--- src/rtl/axil_pkg.sv ---
// Shared types and helpers for the AXI-Lite priority interconnect arbiters.
//   axil_rd_state_t : arbiter FSM states (IDLE / ADDR / DATA), also used by the write arbiter
//   idx_width()     : width of a binary index for n masters, never less than 1
package axil_pkg;

    typedef enum logic [1:0] {
        RD_IDLE = 2'd0,
        RD_ADDR = 2'd1,
        RD_DATA = 2'd2
    } axil_rd_state_t;

    function automatic int unsigned idx_width(input int unsigned n);
        return (n > 1) ? $clog2(n) : 1;
    endfunction

endpackage

--- src/rtl/axil_prio_enc.sv ---
// Combinational lowest-index-first priority encoder.
//   req_i       : request vector
//   onehot_o    : one-hot of the lowest set request bit, zero when no request
//   idx_o       : binary index of that bit, zero when no request
//   any_valid_o : at least one request bit set
module axil_prio_enc
    import axil_pkg::*;
#(
    parameter  int unsigned N     = 4,
    localparam int unsigned IDX_W = idx_width(N)
) (
    input  logic [N-1:0]     req_i,
    output logic [N-1:0]     onehot_o,
    output logic [IDX_W-1:0] idx_o,
    output logic             any_valid_o
);

    logic found;

    always_comb begin
        onehot_o = '0;
        idx_o    = '0;
        found    = 1'b0;
        for (int unsigned i = 0; i < N; i++) begin
            if (req_i[i] && !found) begin
                onehot_o[i] = 1'b1;
                idx_o       = IDX_W'(i);
                found       = 1'b1;
            end
        end
    end

    assign any_valid_o = |req_i;

endmodule

--- src/rtl/axil_arbiter_rd.sv ---
// Fixed-priority read-channel arbiter (lowest master index wins, no fairness).
// A grant is held from arbitration through the AR handshake and the R
// handshake; on the R handshake the arbiter re-arbitrates in the same cycle.
//   aclk, aresetn    : clock, asynchronous active-low reset
//   m_axil_arvalid   : per-master AR requests
//   s_axil_arvalid/s_axil_arready : AR handshake at the slave
//   s_axil_rvalid/s_axil_rready   : R handshake at the slave
//   grant_rd         : registered one-hot grant, zero when idle
//   grant_idx        : registered binary index of grant_rd, zero when idle
//   busy             : a grant is held
module axil_arbiter_rd
    import axil_pkg::*;
#(
    parameter  int unsigned NUMBER_MASTER = 4,
    localparam int unsigned IDX_W         = idx_width(NUMBER_MASTER)
) (
    input  logic                     aclk,
    input  logic                     aresetn,
    input  logic [NUMBER_MASTER-1:0] m_axil_arvalid,
    input  logic                     s_axil_arvalid,
    input  logic                     s_axil_arready,
    input  logic                     s_axil_rvalid,
    input  logic                     s_axil_rready,
    output logic [NUMBER_MASTER-1:0] grant_rd,
    output logic [IDX_W-1:0]         grant_idx,
    output logic                     busy
);

    axil_rd_state_t           state_q, state_d;
    logic [NUMBER_MASTER-1:0] grant_q, grant_d;
    logic [IDX_W-1:0]         idx_q, idx_d;

    logic [NUMBER_MASTER-1:0] enc_onehot;
    logic [IDX_W-1:0]         enc_idx;
    logic                     enc_any;
    logic                     ar_hs;
    logic                     r_hs;

    axil_prio_enc #(
        .N (NUMBER_MASTER)
    ) u_prio_enc (
        .req_i       (m_axil_arvalid),
        .onehot_o    (enc_onehot),
        .idx_o       (enc_idx),
        .any_valid_o (enc_any)
    );

    assign ar_hs = s_axil_arvalid & s_axil_arready;
    assign r_hs  = s_axil_rvalid & s_axil_rready;

    always_comb begin
        state_d = state_q;
        grant_d = grant_q;
        idx_d   = idx_q;
        case (state_q)
            RD_IDLE: begin
                if (enc_any) begin
                    grant_d = enc_onehot;
                    idx_d   = enc_idx;
                    state_d = RD_ADDR;
                end
            end
            // R handshakes are ignored here; an AR handshake always wins.
            RD_ADDR: begin
                if (ar_hs) begin
                    state_d = RD_DATA;
                end
            end
            // Back-to-back hand-over: the encoder output is taken directly,
            // so a new grant needs no idle bubble.
            RD_DATA: begin
                if (r_hs) begin
                    if (enc_any) begin
                        grant_d = enc_onehot;
                        idx_d   = enc_idx;
                        state_d = RD_ADDR;
                    end else begin
                        grant_d = '0;
                        idx_d   = '0;
                        state_d = RD_IDLE;
                    end
                end
            end
            default: begin
                grant_d = '0;
                idx_d   = '0;
                state_d = RD_IDLE;
            end
        endcase
    end

    always_ff @(posedge aclk or negedge aresetn) begin
        if (!aresetn) begin
            state_q <= RD_IDLE;
            grant_q <= '0;
            idx_q   <= '0;
        end else begin
            state_q <= state_d;
            grant_q <= grant_d;
            idx_q   <= idx_d;
        end
    end

    assign grant_rd  = grant_q;
    assign grant_idx = idx_q;
    assign busy      = (state_q != RD_IDLE);

endmodule

--- config.mk ---
export PLATFORM = asap7
export DESIGN_NAME = axil_arbiter_rd
export DESIGN_NICKNAME = d
export VERILOG_FILES = /design/src/rtl/axil_pkg.sv /design/src/rtl/axil_prio_enc.sv /design/src/rtl/axil_arbiter_rd.sv
export SDC_FILE = /design/constraint.sdc
export NUM_CORES = 1
export LEC_CHECK = 0
export CAP_MARGIN = 20
export CORE_MARGIN = 2
export CORE_UTILIZATION = 25
export CORNER = WC
export CTS_BUF_LIST = BUFx8_ASAP7_75t_R BUFx16f_ASAP7_75t_R
export DETAILED_ROUTE_END_ITERATION = 12
export DONT_BUFFER_PORTS = 1
export GPL_ROUTABILITY_DRIVEN = 0
export SLEW_MARGIN = 20
export SYNTH_ARGS = -nofsm -noshare
export SYNTH_HDL_FRONTEND = slang
export SYNTH_SLANG_ARGS = --single-unit
--- constraint.sdc ---
# times in ps, capacitances in fF
create_clock -name aclk -period 385 [get_ports aclk]
set_clock_uncertainty 20 [all_clocks]
set_input_delay 19.25 -clock aclk [delete_from_list [all_inputs] [get_ports aclk]]
set_output_delay 19.25 -clock aclk [all_outputs]
set_load 1 [all_outputs]
==> impl_metrics.csv, run 1 <==
group,metric,value,unit
outcome,status,"finished, final reports clean",
floorplanning,core_area,24.9,um^2
placed_design,place_area,7.86,um^2
yosys,syn_inst,51,
yosys,syn_area_per_cell,0.133,um^2
placed_design,post-dp-hpwl,123,um
setup_path,worstSetupEndpointType,"register",
yosys,synth_cell_types,18,
setup_path,r2r_start,"state_q[0]$_DFFE_PN0P_",
layout,layout_commonest_cell,"BUFx2",
sta,hold_viol,0,
sta,drv_slew,0,
routing,routed_via_density,4.66,
sta,fin_setup_tns,0,ps
grt,globalRouteOverflowTotal,0,
layout,fillers,122,
routing,wl_m2,52,um
layout,nets,86,
layout,areaGrowthSynthToFinish,41.2,%
grt,grt_pass1_wl,248,um
grt,grt_use_total,0.0235,
clock_tree,cts_buffer_depth,2,
clock_tree,cts_sinks,8,
layout,drive_gt1_frac,0.405,
yosys,ys_seq_elements,8,
floorplanning,initial_utilization,0.271,
clock_tree,clock_latency,58,ps
layout,layout.cells.non_filler,110,
clock_tree,ctsRootBufferMaster,"BUFx8",
setup_path,critPathRequiredTime,394,ps
sta,finalSetupViolCount,0,
routing,m4_length,24,um
clock_tree,cts_buffers,3,
setup_path,reg2reg_to,"grant_rd[1]$_DFFE_PN0P_",
placed_design,placed_cells,91,
power,leakagePower,89.6,nW
run,max-cap-violations,0,
setup_path,worstSetupEndpoint,"grant_rd[1]$_DFFE_PN0P_",
routing,drc,0,
setup_path,critPathLaunchType,"register",
sta,worstMarginPinSlew,143,ps
routing,firstDrtPassIters,2,
setup_path,crit_path_max_fanout,11,
routing,wl_m3,72,um
layout,regArea,3.03,um^2
sta,rsz0062_at_grt,"no",
yosys,netlist_area,6.77,um^2
yosys,yosysSeqAreaShare,0.448,
routing,vias,513,
clock_tree,cts_tree,"done",
clock_tree,cts-resized-gates,0,
floorplanning,die_h,9.20,um
layout,n_antenna_cell,0,
floorplanning,io_pins,17,
setup_path,crit_type,"reg2reg",
routing,postRouteAntennaNets,0,
grt,grt_pass1_vias,532,
yosys,ys_warn_count,1,
sta,max_slew_margin,0.552,
sta,max_freq,2760,MHz
power,peakVddDrop,4.22,mV
setup_path,worst_ep_arrival_time,371,ps
routing,wl_per_cell,1.42,um
floorplanning,die_x,9.20,um
floorplanning,fp.dieArea,84.7,um^2
sta,period_needed,363,ps
clock_tree,clk_pin_slew_worst_paths,15,ps
routing,first_iter_violations,25,
setup_path,reg2reg_slack,22,ps
routing,drt-total-wl,156,um
hold_path,hold_class,"in2reg",
setup_path,r2r_cells,4,
layout,final_cell_area,9.55,um^2
setup_path,crit_path_start,"state_q[0]$_DFFE_PN0P_",
placed_design,port_buffers,0,
grt,grt_max_degree,12,
power,power_density,9990,nW/um^2
clock_tree,cts_max_level,1,
floorplanning,rows,18,
layout,postLayoutCoreUtil,0.383,
layout,multi_input_area,2.99,um^2
layout,most-common-layout-cells,"BUFx2, INVx1, DFFASRHQNx1, TIEHIx1, AO21x2",
sta,period_share,0.942,
-- cell usage after synthesis (all sizes together) --
master     instances  area (um^2)
INV               10        0.437
AO21               9        0.889
DFFASRHQN          8         3.03
AND4               5        0.510
NAND2              4        0.467
AND3               3        0.262
BUF                3        0.262
AO32               2        0.233
AND2               1       0.0875
AND5               1        0.117
AOI21              1        0.117
NOR2               1       0.0875
OR2                1        0.117
OR4                1        0.102
TIEHI              1       0.0437
-- metal layers --
layer,vias up,GRT usage,part of all wire
M2,272,0.0396,0.33
M7,-,0,0
M3,24,0.0431,0.46
M1,211,-,-
M6,0,0,0
M4,6,0.0286,0.15
M5,0,0.00522,0.038
-- worst min-delay path by stage --
| stage | from | endpoint | slack [ps] | cells after the start |
|---|---|---|---|---|
| 6_report | m_axil_arvalid[1] | grant_idx[0]$_DFFE_PN0P_ | 3 | 3 |
| 3_3_place_gp | aresetn | grant_rd[3]$_DFFE_PN0P_ | -29 | 0 |
| 2_1_floorplan | aresetn | grant_idx[0]$_DFFE_PN0P_ | -29 | 0 |
| 3_5_place_dp | aresetn | grant_rd[3]$_DFFE_PN0P_ | -29 | 0 |
| 5_1_grt | m_axil_arvalid[1] | grant_idx[0]$_DFFE_PN0P_ | 4 | 3 |
| 4_1_cts | m_axil_arvalid[1] | grant_idx[0]$_DFFE_PN0P_ | 3 | 3 |
-- worst max-delay path, cell delays in order (launching register included) --
cell and delay [ps]:
DFFASRHQNx1 142, NAND2x2 64, AND4x1 55, BUFx2 28, AO21x2 22
-- kinds of logic after synthesis --
| family | synth area share |
|---|---|
| compound gates | 0.183 |
| buf+inv | 0.103 |
| flops | 0.448 |
| other cells | 0.00647 |
| simple gates | 0.259 |
-- per-stage QoR --
| stage | power [W] | hold WS [ps] | setup WS (ps) |
|---|---|---|---|
| 2_1_floorplan | 0.0000640 | -29.0 | 75.9 |
| 3_5_place_dp | 0.0000637 | -28.6 | 43.0 |
| 3_3_place_gp | 0.0000633 | -28.7 | 46.8 |
| 6_report | 0.0000954 | 3.01 | 22.3 |
| 4_1_cts | 0.0000965 | 2.81 | 23.3 |
| 5_1_grt | 0.0000998 | 3.71 | 10.6 |
-- state kept, by name, indices dropped and copies added (netlist names) --
| register | count |
|---|---|
| state_q | 2 |
| grant_rd | 4 |
| grant_idx | 2 |
-- what timing repair did --
action / in CTS / in global routing
setup buffers: 0 / 0
hold buffers: 16 / 0
hold endpoints to repair: 13 / 0
-- layout make-up --
| cell class | instances | share of cell area |
|---|---|---|
| Timing Repair Buffer | 16 | 0.122 |
| Clock buffer | 3 | 0.0550 |
| Tap cell | 36 | 0.110 |
| Multi-Input combinational cell | 29 | 0.313 |
| Inverter | 10 | 0.0458 |
| Sequential cell | 8 | 0.318 |
| Tie cell | 8 | 0.0366 |
-- report_power, final --
group / switching, W / leakage [nW] / internal (W)
logic: 0.0000183 / 63.4 / 0.0000180
clock network: 0.00000625 / 9.90 / 0.0000206
registers: 0.00000651 / 16.2 / 0.0000256
total: 0.0000311 / 89.6 / 0.0000642
No activity file was read; power rests on OpenSTA's default activity.
==> run 2, diff against run 1 <==
- ABC_AREA: not set -> 1
==> run 2 against run 1 <==
Synthesized cell count is 31% higher. Highest routed layer unchanged. Register-to-register slack better by 2 ps. Combinational power is 78% higher. Die area is 20% higher. Critical endpoint is now state_q[0]$_DFFE_PN0P_. Sequential share of layout area is 6.8 points lower.
==> impl_metrics.csv, run 2 <==
group,metric,value,unit
yosys,netlist_area,9.26,um^2
setup_path,r2r_start,"state_q[0]$_DFFE_PN0P_",
yosys,ys_warn_count,1,
floorplanning,die_h,10.1,um
floorplanning,rows,21,
power,leakagePower,107,nW
hold_path,hold_class,"in2reg",
yosys,ys_async_sr_fraction,1.00,
placed_design,port_buffers,0,
yosys,synth_cell_types,19,
sta,period_needed,361,ps
yosys,syn_inst,67,
floorplanning,die_x,10.1,um
yosys,ys_seq_elements,8,
sta,worstMarginPinSlew,119,ps
power,peakVddDrop,2.80,mV
setup_path,worstSetupEndpoint,"state_q[0]$_DFFE_PN0P_",
yosys,synth_top_area_frac,0.328,
yosys,yosysSeqAreaShare,0.328,
clock_tree,clock_latency,58,ps
placed_design,post-dp-hpwl,145,um
layout,most-common-layout-cells,"BUFx2, INVx1, DFFASRHQNx1, TIEHIx1",
yosys,synth_top_cell_by_area,"DFFASRHQNx1",
routing,routed_via_density,4.27,
setup_path,crit_type,"reg2reg",
layout,nets,103,
clock_tree,cts_tree,"done",
clock_tree,ctsRootBufferMaster,"BUFx8",
routing,firstDrtPassIters,4,
power,power_density,10300,nW/um^2
placed_design,place_area,10.6,um^2
layout,largest_register_ffs,4,
routing,postRouteAntennaNets,0,
setup_path,crit_path_start,"state_q[0]$_DFFE_PN0P_",
layout,n_antenna_cell,0,
outcome,status,"finished, final reports clean",
grt,grt_pass1_wl,266,um
setup_path,r2r_cells,6,
sta,period_share,0.937,
run,max-cap-violations,0,
layout,layout_commonest_cell,"BUFx2",
layout,postLayoutCoreUtil,0.357,
clock_tree,cts_buffers,3,
yosys,synth_commonest_cells,"INVx1, DFFASRHQNx1, NOR2x1, OAI21x1",
layout,areaGrowthSynthToFinish,31.2,%
setup_path,critPathLaunchType,"register",
floorplanning,core_area,34.0,um^2
grt,grt_use_total,0.0215,
setup_path,worstSetupEndpointType,"register",
setup_path,critPathRequiredTime,395,ps
setup_path,worst_ep_arrival_time,371,ps
grt,grt_pass1_vias,578,
sta,rsz0062_at_grt,"no",
sta,finalSetupViolCount,0,
yosys,synthTopCellsByArea,"DFFASRHQNx1, NAND3x1, NAND2x2",
grt,globalRouteOverflowTotal,0,
grt,grt_max_degree,9,
clock_tree,cts-resized-gates,0,
routing,first_iter_violations,19,
yosys,ys.flop_type,"DFFASRHQNx1",
sta,hold_viol,0,
floorplanning,fp.dieArea,102,um^2
sta,drv_slew,0,
yosys,synth.most_common_cell,"INVx1",
routing,vias,568,
sta,max_slew_margin,0.629,
yosys,syn_area_per_cell,0.138,um^2
clock_tree,cts_sinks,8,
clock_tree,cts_buffer_depth,2,
setup_path,crit_path_max_fanout,4,
routing,drt-total-wl,165,um
layout,final_cell_area,12.1,um^2
routing,drc,0,
routing,wl_per_cell,1.24,um
floorplanning,io_pins,17,
setup_path,reg2reg_slack,24,ps
sta,fin_setup_tns,0,ps
clock_tree,cts_max_level,1,
clock_tree,clk_pin_slew_worst_paths,15,ps
setup_path,reg2reg_to,"state_q[0]$_DFFE_PN0P_",
floorplanning,initial_utilization,0.272,
layout,drive_gt1_frac,0.363,
sta,max_freq,2770,MHz
==> run 2: cell count changes after synthesis, sizes merged, moves of 2 or more <==
cell,delta
BUF,-2
NAND3,+7
AND3,-3
NOR2,+8
OAI21,+7
INV,+5
AO32,-2
AND4,-5
NAND2,+8
AO21,-8
AND2,+2
==> run 2: per-layer routing <==
metal | GRT usage | routed length [um] | vias up
M1 | - | - | 243
M2 | 0.0381 | 55 | 296
M3 | 0.0372 | 73 | 19
M4 | 0.0121 | 19 | 10
M5 | 0.0203 | 17 | 0
M6 | 0 | 0 | 0
M7 | 0 | 0 | -
==> run 2: what timing repair did <==
action                                  4_1_cts  5_1_grt
endpoints found under the hold margin        15        0
setup buffers                                 0        0
hold buffers                                 14        0
endpoints found under the setup margin        0        0
==> run 2: power by group <==
part	switching [W]	internal [W]
sequential	0.00000569	0.0000266
clock	0.00000695	0.0000206
combinational	0.0000402	0.0000246
total	0.0000529	0.0000718
==> run 2: cell type report <==
cell class                      instances  area [um^2]
Timing Repair Buffer                   15         1.09
Fill cell                             187         21.8
Multi-Input combinational cell         42         5.16
Sequential cell                         8         3.03
Tie cell                                8        0.350
Inverter                               15        0.758
Clock buffer                            3        0.525
Tap cell                               42         1.22
==> run 2: how the worst min path moves through the flow <==
stage / start / depth (start not counted) / to
2_1_floorplan: aresetn / 0 / grant_idx[0]$_DFFE_PN0P_
3_3_place_gp: aresetn / 0 / state_q[0]$_DFFE_PN0P_
3_5_place_dp: aresetn / 0 / state_q[0]$_DFFE_PN0P_
4_1_cts: s_axil_arvalid / 3 / state_q[1]$_DFFE_PN0P_
5_1_grt: s_axil_arvalid / 3 / state_q[1]$_DFFE_PN0P_
6_report: s_axil_arvalid / 3 / state_q[1]$_DFFE_PN0P_
==> run 2: worst max-delay path: stages, from the launching register on <==
cell and delay (ps):
DFFASRHQNx1 127, NOR2x1 37, INVx1 27, AO21x1 38, BUFx2 32, AOI22x1 20, BUFx2 30
==> run 2: per-stage QoR <==
stage | total power, W | hold WS [ps] | std cells | worst slack, ps
2_1_floorplan | 0.0000925 | -29.0 | 74 | 49.6
3_3_place_gp | 0.0000928 | -28.6 | 116 | 34.0
3_5_place_dp | 0.0000935 | -28.6 | 116 | 37.5
4_1_cts | 0.000126 | 6.06 | 133 | 25.9
5_1_grt | 0.000130 | 9.73 | 133 | 13.9
6_report | 0.000125 | 8.54 | 133 | 24.2
==> run 2: cell families after synthesis <==
family | share of synthesized area
simple gates | 0.419
buf+inv | 0.110
compound gates | 0.139
flops | 0.328
other cells | 0.00472
